<file path="src/rtl/sel_pipe_pkg.sv">
// rtl/sel_pipe_pkg.sv - shared constants, occupancy width helper and stage record; parity field via SEL_PIPE_PARITY_EN
package sel_pipe_pkg;

   localparam int DEF_WIDTH = 8;
   localparam logic FILL_BIT = 1'b1;

   function automatic int occ_w(input int depth);
      return $clog2(depth + 1);
   endfunction

   // Stage record at the default width; the stage module rebuilds it at its own WIDTH.
   typedef struct packed {
      logic                 v;
      logic [DEF_WIDTH-1:0] d;
`ifdef SEL_PIPE_PARITY_EN
      logic                 p;
`endif
   } stage_t;

endpackage

</file>
<file path="src/rtl/sel_pipe_reg_if.sv">
// rtl/sel_pipe_reg_if.sv - upstream/downstream handshake bundle; par_err present with SEL_PIPE_PARITY_EN
interface sel_pipe_reg_if
   import sel_pipe_pkg::*;
#(
   parameter int WIDTH = 8,
   parameter int DEPTH = 2
) ();
   logic                      in_valid;
   logic                      in_ready;
   logic                      sel;
   logic [WIDTH-1:0]          din;
   logic                      out_valid;
   logic                      out_ready;
   logic [WIDTH-1:0]          dout;
   logic [occ_w(DEPTH)-1:0]   occ;
`ifdef SEL_PIPE_PARITY_EN
   logic                      par_err;

   modport master (output in_valid, sel, din, out_ready,
                   input  in_ready, out_valid, dout, occ, par_err);
   modport slave  (input  in_valid, sel, din, out_ready,
                   output in_ready, out_valid, dout, occ, par_err);
`else
   modport master (output in_valid, sel, din, out_ready,
                   input  in_ready, out_valid, dout, occ);
   modport slave  (input  in_valid, sel, din, out_ready,
                   output in_ready, out_valid, dout, occ);
`endif
endinterface

</file>
<file path="src/rtl/sel_pipe_stage.sv">
// rtl/sel_pipe_stage.sv - one valid/data register with load/hold/clear; parity bit via SEL_PIPE_PARITY_EN
module sel_pipe_stage #(
   parameter int WIDTH = 8
) (
   input  logic             clk,
   input  logic             reset,
   input  logic             load,
   input  logic [WIDTH-1:0] load_d,
`ifdef SEL_PIPE_PARITY_EN
   input  logic             load_p,
   output logic             p,
`endif
   input  logic             nxt_free,
   output logic             v,
   output logic [WIDTH-1:0] d,
   output logic             adv
);
   typedef struct packed {
      logic             v;
      logic [WIDTH-1:0] d;
`ifdef SEL_PIPE_PARITY_EN
      logic             p;
`endif
   } st_t;

   st_t st_d, st_q;

   assign adv = st_q.v && nxt_free;

   // Load wins over drain so a simultaneous move-in/move-out keeps the stage full.
   always_comb begin
      st_d = st_q;
      if (load) begin
         st_d.v = 1'b1;
         st_d.d = load_d;
`ifdef SEL_PIPE_PARITY_EN
         st_d.p = load_p;
`endif
      end else if (adv) begin
         st_d.v = 1'b0;
      end
   end

   always_ff @(posedge clk or negedge reset) begin
      if (!reset) st_q <= '0;
      else        st_q <= st_d;
   end

   assign v = st_q.v;
   assign d = st_q.d;
`ifdef SEL_PIPE_PARITY_EN
   assign p = st_q.p;
`endif
endmodule

</file>
<file path="src/rtl/sel_pipe_reg.sv">
// rtl/sel_pipe_reg.sv - elastic DEPTH-stage capture of din or FILL by sel; even parity check via SEL_PIPE_PARITY_EN
module sel_pipe_reg
   import sel_pipe_pkg::*;
#(
   parameter int               WIDTH = 8,
   parameter int               DEPTH = 2,
   parameter logic [WIDTH-1:0] FILL  = {WIDTH{FILL_BIT}}
) (
   input logic           clk,
   input logic           reset,
   sel_pipe_reg_if.slave bus
);
   localparam int OCC_W = occ_w(DEPTH);

   logic             accept;
   logic             in_rdy;
   logic [WIDTH-1:0] cap;
   logic [DEPTH-1:0] v_all;
   logic [DEPTH-1:0] adv;
   logic [DEPTH-1:0] ld;
   logic [DEPTH-1:0] nf;
   logic [WIDTH-1:0] d_all [DEPTH];
   logic [WIDTH-1:0] ld_d  [DEPTH];
   logic [OCC_W-1:0] occ_d, occ_q;

   assign cap    = bus.sel ? bus.din : FILL;
   assign in_rdy = reset && (!v_all[0] || nf[0]);
   assign accept = bus.in_valid && in_rdy;

   // nf[k]: whatever sits in stage k may leave this cycle; built from v only so the
   // ready chain never loops back through the stage outputs.
   always_comb begin
      logic f;
      f           = bus.out_ready;
      nf          = '0;
      nf[DEPTH-1] = f;
      for (int k = DEPTH - 2; k >= 0; k--) begin
         f     = !v_all[k+1] || f;
         nf[k] = f;
      end
   end

   always_comb begin
      ld      = '0;
      ld[0]   = accept;
      ld_d[0] = cap;
      for (int k = 1; k < DEPTH; k++) begin
         ld[k]   = adv[k-1];
         ld_d[k] = d_all[k-1];
      end
   end

`ifdef SEL_PIPE_PARITY_EN
   logic [DEPTH-1:0] p_all;
   logic [DEPTH-1:0] ld_p;

   always_comb begin
      ld_p    = '0;
      ld_p[0] = ^cap;
      for (int k = 1; k < DEPTH; k++) ld_p[k] = p_all[k-1];
   end

   assign bus.par_err = v_all[DEPTH-1] && ((^d_all[DEPTH-1]) != p_all[DEPTH-1]);
`endif

   for (genvar k = 0; k < DEPTH; k++) begin : g_stage
      sel_pipe_stage #(.WIDTH(WIDTH)) u_stage (
         .clk      (clk),
         .reset    (reset),
         .load     (ld[k]),
         .load_d   (ld_d[k]),
`ifdef SEL_PIPE_PARITY_EN
         .load_p   (ld_p[k]),
         .p        (p_all[k]),
`endif
         .nxt_free (nf[k]),
         .v        (v_all[k]),
         .d        (d_all[k]),
         .adv      (adv[k])
      );
   end

   always_comb occ_d = occ_q + OCC_W'(accept) - OCC_W'(adv[DEPTH-1]);

   always_ff @(posedge clk or negedge reset) begin
      if (!reset) occ_q <= '0;
      else        occ_q <= occ_d;
   end

   assign bus.in_ready  = in_rdy;
   assign bus.out_valid = v_all[DEPTH-1];
   assign bus.dout      = d_all[DEPTH-1];
   assign bus.occ       = occ_q;
endmodule

</file>
<file path="src/flat_wrapper.sv">
// flat-port wrapper written by rule: the top's interface ports become plain ports
module sel_pipe_reg_flat import sel_pipe_pkg::*;
#(
   parameter int               WIDTH = 8,
   parameter int               DEPTH = 2,
   parameter logic [WIDTH-1:0] FILL  = {WIDTH{FILL_BIT}}
)
  (clk, reset, bus_in_valid, bus_sel, bus_din, bus_out_ready, bus_in_ready, bus_out_valid, bus_dout, bus_occ);
  sel_pipe_reg_if #(.WIDTH(WIDTH), .DEPTH(DEPTH)) bus_i ();
  input logic clk;
  input logic reset;
  input wire logic [$bits(bus_i.in_valid)-1:0] bus_in_valid;
  input wire logic [$bits(bus_i.sel)-1:0] bus_sel;
  input wire logic [$bits(bus_i.din)-1:0] bus_din;
  input wire logic [$bits(bus_i.out_ready)-1:0] bus_out_ready;
  output wire logic [$bits(bus_i.in_ready)-1:0] bus_in_ready;
  output wire logic [$bits(bus_i.out_valid)-1:0] bus_out_valid;
  output wire logic [$bits(bus_i.dout)-1:0] bus_dout;
  output wire logic [$bits(bus_i.occ)-1:0] bus_occ;
  assign bus_i.in_valid = bus_in_valid;
  assign bus_i.sel = bus_sel;
  assign bus_i.din = bus_din;
  assign bus_i.out_ready = bus_out_ready;
  assign bus_in_ready = bus_i.in_ready;
  assign bus_out_valid = bus_i.out_valid;
  assign bus_dout = bus_i.dout;
  assign bus_occ = bus_i.occ;
  sel_pipe_reg #(.WIDTH(WIDTH), .DEPTH(DEPTH), .FILL(FILL)) u_core (.clk(clk), .reset(reset), .bus(bus_i));
endmodule
</file>
<file path="config.mk">
export PLATFORM = asap7
export DESIGN_NAME = sel_pipe_reg_flat
export DESIGN_NICKNAME = d
export VERILOG_FILES = /design/src/rtl/sel_pipe_pkg.sv /design/src/rtl/sel_pipe_reg_if.sv /design/src/rtl/sel_pipe_stage.sv /design/src/rtl/sel_pipe_reg.sv /design/src/flat_wrapper.sv
export SDC_FILE = /design/constraint.sdc
export NUM_CORES = 1
export LEC_CHECK = 0
export BUFFER_PORTS_ARGS = -buffer_cell BUFx2_ASAP7_75t_R
export CORE_UTILIZATION = 31
export CORNER = WC
export DETAILED_ROUTE_END_ITERATION = 6
export GPL_ROUTABILITY_DRIVEN = 0
export RECOVER_POWER = 25
export SLEW_MARGIN = 30
export SYNTH_ARGS = -nofsm -noshare
export SYNTH_HDL_FRONTEND = slang
export SYNTH_SLANG_ARGS = --single-unit
export TNS_END_PERCENT = 5
</file>
<file path="constraint.sdc">
# times in ps, capacitances in fF
create_clock -name clk -period 320 [get_ports clk]
set_clock_uncertainty 15 [all_clocks]
set_input_delay 96 -clock clk [delete_from_list [all_inputs] [get_ports clk]]
set_output_delay 96 -clock clk [all_outputs]
set_load 2 [all_outputs]
</file>
==> impl_metrics.tcl, run 1 <==
set metrics [dict create \
    min_period_ps 399 \
    tns_ps -542 \
    dr.pass1.iters 2 \
    synth_area_um2 14.3 \
    r2r_end "u_core.bus.occ[1]$_DFF_PN0_" \
    drt_iter0_markers 10 \
    clk_latency_ps 67 \
    cpPeakStageDelay_ps 102 \
    tightest_slew_ps 129 \
    coreArea_um2 43.7 \
    ff2ff_setup_slack_ps -31 \
    clock_sinks 20 \
    clockBufferDepth 2 \
    numCtsBuffers 3 \
    drive_gt1_frac 0.390 \
    setup_violations 22 \
    critPathMaxFanout 2 \
    cap_violations 0 \
    finalPower_mw 0.165 \
    die_w_um 8.80 \
    violations "setup timing" \
    ir_drop_uv 1360 \
    cts_tree "built" \
    wirelength_um 195 \
    drc 0 \
    cts.htree.levels 1 \
    maxSlewViolCount 0 \
    leakage_nw 182 \
    setup_slack_ps -78.7 \
    finalHoldViolCount 0 \
    synth_area_leaders "DFFASRHQNx1 53%, AOI21x1 7.3%, OA21x2 6.4%" \
    placed_area_um2 18.4 \
    ys_seq_elements 20 \
    synth_cells 98 \
    clkSlewWorstSetupHoldPaths_ps 51 \
    worst_hold_slack_ps 48.2 \
    viasPerCell 4.35 \
    worstHoldPathCells 3 \
    synth.largest_area_cell "DFFASRHQNx1" \
    portBuffers 24 \
    hp-start "bus_out_ready" \
    area_growth_pct 33.8 \
    hold_end "u_core.g_stage[1].u_stage.v$_DFFE_PN0P_" \
    syn_area_per_cell_um2 0.146 \
    slowest_stage "DFFASRHQNx1" \
    cts_hold_buf 0 \
    arrival_ps 288 \
    r2r-start "u_core.g_stage[1].u_stage.v$_DFFE_PN0P_" \
    ys_types 19 \
    worstPathRequired_ps 209 \
    grtUsageTotal 0.0358 \
    dp_hpwl_um 174 \
    power.density_mw_per_mm2 8600 \
    worst_r2r_path_depth 6 \
    dieArea_um2 77.5 \
    pin_count 25 \
    end_kind "primary output" \
    die_h_um 8.80 \
    start_kind "flip-flop" \
    stdcell_area_um2 19.2 \
    yosysWarnings 1 \
    post-route-period-util 1.25 \
    status "finished, violations left" \
    initial_core_util 0.328 \
    path_cells "OR3x2 -> AND2x4 -> BUFx6f" \
    hp-class "input pin to flip-flop" \
    nets 160 \
    grt_pass1_vias 884 \
    clock-root-buffer "BUFx2" \
    nFillCells 252 \
    grt_max_degree 21 \
    grt_pass1_wl_um 352 \
    rsz0062_at_grt "yes" \
    insertedDiodeCount 0 \
    final_antenna_net_count 0 \
    grt-ovfl-total 0 \
    vias 844 \
    rows 24 \
    wl_per_cell_um 1.01 \
    worstSetupPathType "flip-flop to primary output" \
    relSlewSlack 0.597 \
    seq_area_frac_synth 0.528 \
    max_freq_mhz 2510 \
    netlist.area_leader.share 0.528 \
]
timing repair:
action                                  CTS  global route
cloned                                    0             0
setup buffers                             1             1
pin swaps                                11             2
resized for setup                        17             2
endpoints found under the setup margin   21            31
state kept, by name, summed over array words and instances, names as in the netlist:
name,flops
u_core.bus.occ,2
u_core.g_stage.u_stage.v,2
u_core.g_stage.u_stage.d,16
synth_stat cells:
library cell,number
OAI21x1,1
TIEHIx1,1
BUFx6f,2
DFFASRHQNx1,20
INVx4,1
OR4x1,1
NAND2x1,9
NAND2x2,1
AND3x1,8
XNOR2x2,1
AOI21x1,9
OR3x2,1
INVx1,19
AND2x4,1
AND2x2,3
AO21x1,1
BUFx2,8
OA21x2,9
XNOR2x1,2
worst max-delay path: cells and delay by family, from the launching register on:
| family | cells | cell delay (ps) |
|---|---|---|
| AND/OR/NAND/NOR | 2 | 93 |
| buffers and inverters | 1 | 25 |
| flip-flops | 1 | 102 |
cell type report:
cell class / count / area, µm² / area share
clock buffers: 3 / 0.219 / 0.0114
clock inverters: 1 / 0.0729 / 0.00380
inverters: 20 / 0.933 / 0.0486
multi-input cells: 47 / 4.99 / 0.260
flip-flops and latches: 20 / 7.58 / 0.395
well taps: 48 / 1.40 / 0.0729
tie cells: 20 / 0.875 / 0.0456
repair buffers: 35 / 3.13 / 0.163
worst max path at each step:
stage,to,cells past startpoint,slack (ps),start
6_report,bus_in_ready,3,-79,u_core.g_stage[1].u_stage.v$_DFFE_PN0P_
5_1_grt,bus_in_ready,3,-87,u_core.g_stage[1].u_stage.v$_DFFE_PN0P_
4_1_cts,bus_in_ready,3,-83,u_core.g_stage[0].u_stage.v$_DFFE_PN0P_
3_5_place_dp,bus_in_ready,4,-32,bus_out_ready
3_3_place_gp,bus_in_ready,4,-32,bus_out_ready
2_1_floorplan,bus_in_ready,2,-20,u_core.g_stage[1].u_stage.v$_DFFE_PN0P_
layer usage:
metal / vias to the layer above / wire length, µm / share of wire / GRT usage
M7: - / 0 / 0 / 0
M6: 0 / 0 / 0 / 0
M5: 0 / 12 / 0.062 / 0.0247
M4: 15 / 18 / 0.092 / 0.0161
M3: 35 / 88 / 0.45 / 0.0652
M2: 428 / 76 / 0.39 / 0.0712
M1: 366 / - / - / -
per-stage QoR:
| step | setup WS, ps | util | cells |
|---|---|---|---|
| 4_1_cts | -82.9 | 0.436 | 193 |
| 3_3_place_gp | -31.6 | 0.420 | 188 |
| 3_5_place_dp | -32.2 | 0.420 | 188 |
| 5_1_grt | -87.1 | 0.439 | 194 |
| 2_1_floorplan | -20.5 | - | 117 |
| 6_report | -78.7 | 0.439 | 194 |
power by group:
group / total (mW) / switching [mW] / internal [mW]
Clock: 0.0261 / 0.0175 / 0.00865
Combinational: 0.0617 / 0.0280 / 0.0336
Sequential: 0.0773 / 0.00668 / 0.0706
Total: 0.165 / 0.0521 / 0.113
cells by family (layout without fill, tap and decap cells):
kind of cell | after synthesis | count (layout) | synth area share
xor gates and xnor gates | 3 | 3 | 0.0356
AOI/OAI and AO/OA | 20 | 20 | 0.151
other | 1 | 20 | 0.00305
buffers and inverters | 30 | 59 | 0.125
DFF | 20 | 20 | 0.528
and+or+nand+nor | 24 | 24 | 0.157
layout by cell type, fill, tap and decap left out, drive strengths merged:
master / n
INV: 21
OR3: 1
NAND2: 10
DFFASRHQN: 20
TIEHI: 20
AOI21: 9
OR4: 1
AO21: 1
BUF: 38
OA21: 9
AND3: 8
XNOR2: 3
AND2: 4
OAI21: 1
No activity file was read; power rests on OpenSTA's default activity.
==> run 2, diff against run 1 <==
- RECOVER_POWER: 25 -> not set
- clock period: 320 -> 430 ps (I/O delays scaled with it)
==> impl_metrics.tcl, run 2 (same netlist as run 1, synthesis figures left out) <==
set metrics [dict create \
    tightest_slew_ps 127 \
    numCtsBuffers 3 \
    power.share.clock 0.166 \
    arrival_ps 289 \
    crit_family "flip-flops" \
    cpPeakStageDelay_ps 103 \
    wl_m4_um 15 \
    initial_core_util 0.328 \
    tns_ps -3.37 \
    dp_hpwl_um 178 \
    rows 24 \
    maxSlewViolCount 0 \
    pin_count 25 \
    dpl_worst_slack_ps 12.1 \
    drive_gt1_frac 0.366 \
    cts.htree.levels 1 \
    die_h_um 8.80 \
    relSlewSlack 0.603 \
    placed_area_um2 18.0 \
    slowest_stage "DFFASRHQNx1" \
    grt_pass1_wl_um 359 \
    stdcell_area_um2 18.5 \
    final_antenna_net_count 0 \
    drt_iter0_markers 7 \
    ir_drop_uv 1190 \
    setup_violations 1 \
    sw_frac_of_total 0.325 \
    worstPathRequired_ps 286 \
    grt_pass1_vias 860 \
    finalHoldViolCount 0 \
    final_cell_mix "32 x BUFx2, 20 x DFFASRHQNx1, 20 x TIEHIx1" \
    cap_violations 0 \
    wirelength_um 207 \
    critPathBufInv 1 \
    power.share.combinational 0.349 \
    hp-class "flip-flop to flip-flop" \
    m3_length_um 92 \
    p_int_mw 0.0796 \
    cts_hold_buf 0 \
    nets 156 \
    place_inst 185 \
    drc 0 \
    post-route-period-util 1.01 \
    clockBufferDepth 2 \
    grtUsageTotal 0.0369 \
    cts_tree "built" \
    die_w_um 8.80 \
    coreArea_um2 43.7 \
    clk_latency_ps 69 \
    worstSetupPathType "flip-flop to primary output" \
    rsz0062_at_grt "yes" \
    m2_length_um 83 \
    start_kind "flip-flop" \
    clock_sinks 20 \
    area_growth_pct 28.7 \
    vias 849 \
    setup_slack_ps -3.37 \
    dr.pass1.iters 2 \
    path_cells "OR3x2 -> AND2x4 -> BUFx6f" \
    status "finished, violations left" \
    clock-root-buffer "BUFx2" \
    p_sw_mw 0.0384 \
    min_period_ps 433 \
    wl_per_cell_um 1.09 \
    clkSlewWorstSetupHoldPaths_ps 55 \
    pwr-share-seq 0.485 \
    layout_commonest_cell "BUFx2" \
    grt-ovfl-total 0 \
    largest_register_ffs 16 \
    viasPerCell 4.47 \
    leakage_nw 163 \
    max_freq_mhz 2310 \
    dieArea_um2 77.5 \
    violations "setup timing" \
    power.density_mw_per_mm2 6400 \
    portBuffers 24 \
    layout.cells.non_filler 190 \
    insertedDiodeCount 0 \
    end_kind "primary output" \
    critPathMaxFanout 2 \
    grt_max_degree 21 \
]
## run 2: cell types whose count changed in the layout (fill, tap and decap cells not counted), sizes merged
| cell | before | now |
|---|---|---|
| BUF | 38 | 34 |
## run 2: power groups by stage
| stage | clock, mW | combinational, mW | sequential [mW] |
|---|---|---|---|
| final | 0.0197 | 0.0412 | 0.0573 |
| after global routing | 0.0216 | 0.0437 | 0.0579 |
| after CTS | 0.0201 | 0.0417 | 0.0574 |
| after detailed placement | 0 | 0.0411 | 0.0589 |
| after global placement | 0 | 0.0404 | 0.0587 |
| after floorplan | 0 | 0.0323 | 0.0586 |
## run 2: worst register-to-register path, delay by kind of cell, from the launching register on
family | cells | stage delay, ps
buf+inv | 1 | 42
flops | 1 | 103
simple gates | 2 | 89
compound gates | 1 | 39
xor+xnor | 1 | 31
## run 2: path summary, 6_finish.rpt
kind                                                                 start                                          to  slack, ps  cells after the start
worst max-delay path               u_core.g_stage[0].u_stage.v$_DFFE_PN0P_                                bus_in_ready         -3                      3
worst min-delay path            u_core.g_stage[0].u_stage.d[4]$_DFFE_PN0P_  u_core.g_stage[0].u_stage.d[4]$_DFFE_PN0P_         71                      1
worst max register to register     u_core.g_stage[0].u_stage.v$_DFFE_PN0P_                 u_core.bus.occ[1]$_DFF_PN0_         90                      5
worst min register to register  u_core.g_stage[0].u_stage.d[4]$_DFFE_PN0P_  u_core.g_stage[0].u_stage.d[4]$_DFFE_PN0P_         71                      1
max in group asynchronous                                            reset  u_core.g_stage[1].u_stage.d[2]$_DFFE_PN0P_        279                      2
min in group asynchronous                                            reset  u_core.g_stage[0].u_stage.d[5]$_DFFE_PN0P_         81                      2
## run 2: metrics by stage
step,power [mW],util,hold slack [ps]
after floorplan,0.0909,-,69.5
after global placement,0.0991,0.411,72.4
after detailed placement,0.100,0.411,72.8
after CTS,0.119,0.421,71.2
after global routing,0.123,0.422,73.8
final,0.118,0.422,70.5
## run 2: what timing repair did
| action | 4_1_cts | 5_1_grt |
|---|---|---|
| pin swaps | 2 | 2 |
| setup buffers | 1 | 0 |
| resized for setup | 2 | 1 |
| endpoints found under the setup margin | 1 | 1 |
## run 2: final cells by class
cell class	instances	area, µm²
timing repair buffer	31	2.41
fill	239	25.3
tie	20	0.875
clock inverter	1	0.0729
sequential	20	7.58
multi-input combinational	47	4.99
clock buffer	3	0.219
inverter	20	0.919
tap	48	1.40
## run 2: routing by layer
metal / track usage / share of wire / up-vias
M3: 0.0676 / 0.44 / 33
M2: 0.0757 / 0.40 / 443
M4: 0.0134 / 0.072 / 15
M1: - / - / 358
M7: 0 / 0 / -
M5: 0.0258 / 0.072 / 0
M6: 0 / 0 / 0
==> run 3, diff against run 2 <==
- CTS_BUF_LIST: not set -> BUFx8_ASAP7_75t_R
==> impl_metrics.tcl, run 3 (same netlist as run 1, synthesis figures left out) <==
set metrics [dict create \
    wirelength_um 208 \
    crit_family "flip-flops" \
    start_kind "flip-flop" \
    min_period_ps 422 \
    r2r-start "u_core.g_stage[0].u_stage.v$_DFFE_PN0P_" \
    clockBufferDepth 2 \
    slowest_stage "DFFASRHQNx1" \
    rows 24 \
    cts_hold_buf 0 \
    tns_ps 0 \
    coreArea_um2 43.7 \
    layout_commonest_cell "BUFx2" \
    initial_core_util 0.328 \
    cts_tree "built" \
    drive_gt1_frac 0.371 \
    cts.htree.levels 1 \
    arrival_ps 278 \
    maxSlewViolCount 0 \
    die_h_um 8.80 \
    setup_violations 0 \
    numCtsBuffers 3 \
    worstSetupPathType "flip-flop to primary output" \
    grt-ovfl-total 0 \
    clk_latency_ps 63 \
    largest_register_ffs 16 \
    pin_count 25 \
    dieArea_um2 77.5 \
    grt_pass1_vias 855 \
    viasPerCell 4.41 \
    finalPower_mw 0.132 \
    rsz0062_at_grt "no" \
    grt_pass1_wl_um 357 \
    drt_iter0_markers 11 \
    worstSetupStartpoint "u_core.g_stage[0].u_stage.v$_DFFE_PN0P_" \
    clock-root-buffer "BUFx8" \
    dr.pass1.iters 2 \
    end_kind "primary output" \
    vias 843 \
    ir_drop_uv 1550 \
    finalHoldViolCount 0 \
    critPathMaxFanout 2 \
    portBuffers 24 \
    power.density_mw_per_mm2 7040 \
    worst_hold_slack_ps 71.8 \
    die_w_um 8.80 \
    cap_violations 0 \
    wl_per_cell_um 1.09 \
    critPathBufInv 1 \
    insertedDiodeCount 0 \
    dp_hpwl_um 178 \
    clkSlewWorstSetupHoldPaths_ps 22 \
    hp-class "flip-flop to flip-flop" \
    grt_max_degree 21 \
    path_cells "OR3x2 -> AND2x2 -> BUFx3" \
    post-route-period-util 0.981 \
    leakage_nw 169 \
    nets 157 \
    grtUsageTotal 0.0366 \
    dpl_worst_slack_ps 12.1 \
    area_growth_pct 30.5 \
    final_cell_mix "30 x BUFx2, 20 x DFFASRHQNx1, 20 x TIEHIx1" \
    relSlewSlack 0.603 \
    setup_slack_ps 8.06 \
    hp-start "u_core.g_stage[0].u_stage.d[7]$_DFFE_PN0P_" \
    max_freq_mhz 2370 \
    final_antenna_net_count 0 \
    worstPathRequired_ps 286 \
    cpPeakStageDelay_ps 93 \
    tightest_slew_ps 127 \
    status "complete, no violations" \
    drc 0 \
    clock_sinks 20 \
    fin_util 0.428 \
]
-- run 3: changes by cell type in the layout (fill, tap and decap cells not counted) --
| cell | change |
|---|---|
| AND2x2 | +1 |
| AND2x4 | -1 |
| BUFx2 | -2 |
| BUFx3 | +1 |
| BUFx6f | -1 |
| BUFx8 | +3 |
-- run 3: final timing paths --
| path | cells past startpoint | end | slack [ps] |
|---|---|---|---|
| setup / recovery | 3 | bus_in_ready | 8 |
| hold / removal | 1 | u_core.g_stage[0].u_stage.d[7]$_DFFE_PN0P_ | 72 |
| setup reg to reg | 5 | u_core.bus.occ[1]$_DFF_PN0_ | 96 |
| hold reg to reg | 1 | u_core.g_stage[0].u_stage.d[7]$_DFFE_PN0P_ | 72 |
| max in group asynchronous | 2 | u_core.g_stage[1].u_stage.d[6]$_DFFE_PN0P_ | 274 |
| min in group asynchronous | 2 | u_core.g_stage[1].u_stage.v$_DFFE_PN0P_ | 95 |
-- run 3: per-layer routing --
metal,GRT usage,wire (µm),share of wire,vias to the layer above
M3,0.0676,94,0.45,32
M1,-,-,-,360
M6,0,0,0,0
M7,0,0,0,-
M4,0.0150,15,0.072,14
M5,0.0241,14,0.067,0
M2,0.0737,84,0.40,437
-- run 3: what timing repair did --
action	4_1_cts	5_1_grt
setup buffers	1	1
pin swaps	0	1
resized for setup	0	1
setup endpoints to repair	1	1
-- run 3: power by group --
| part | total, mW | switching (mW) | internal [mW] | leakage, nW |
|---|---|---|---|---|
| clock | 0.0329 | 0.0136 | 0.0193 | 11.0 |
| sequential | 0.0578 | 0.00473 | 0.0530 | 55.7 |
| combinational | 0.0411 | 0.0205 | 0.0206 | 102 |
-- run 3: area by class of cell --
class                      instances  area, µm²
clock buffer                       3      0.525
clock inverter                     1     0.0729
fill                             238       25.0
inverter                          20      0.919
multi-input combinational         47       4.93
sequential                        20       7.58
tap                               48       1.40
tie                               20      0.875
timing repair buffer              32       2.42
-- run 3: stage by stage --
| stage | cell area (µm²) | std cells |
|---|---|---|
| CTS | 18.6 | 190 |
| finish | 18.7 | 191 |
| global placement | 18.0 | 185 |
| floorplan | 15.2 | 117 |
| global route | 18.7 | 191 |
| detailed placement | 18.0 | 185 |
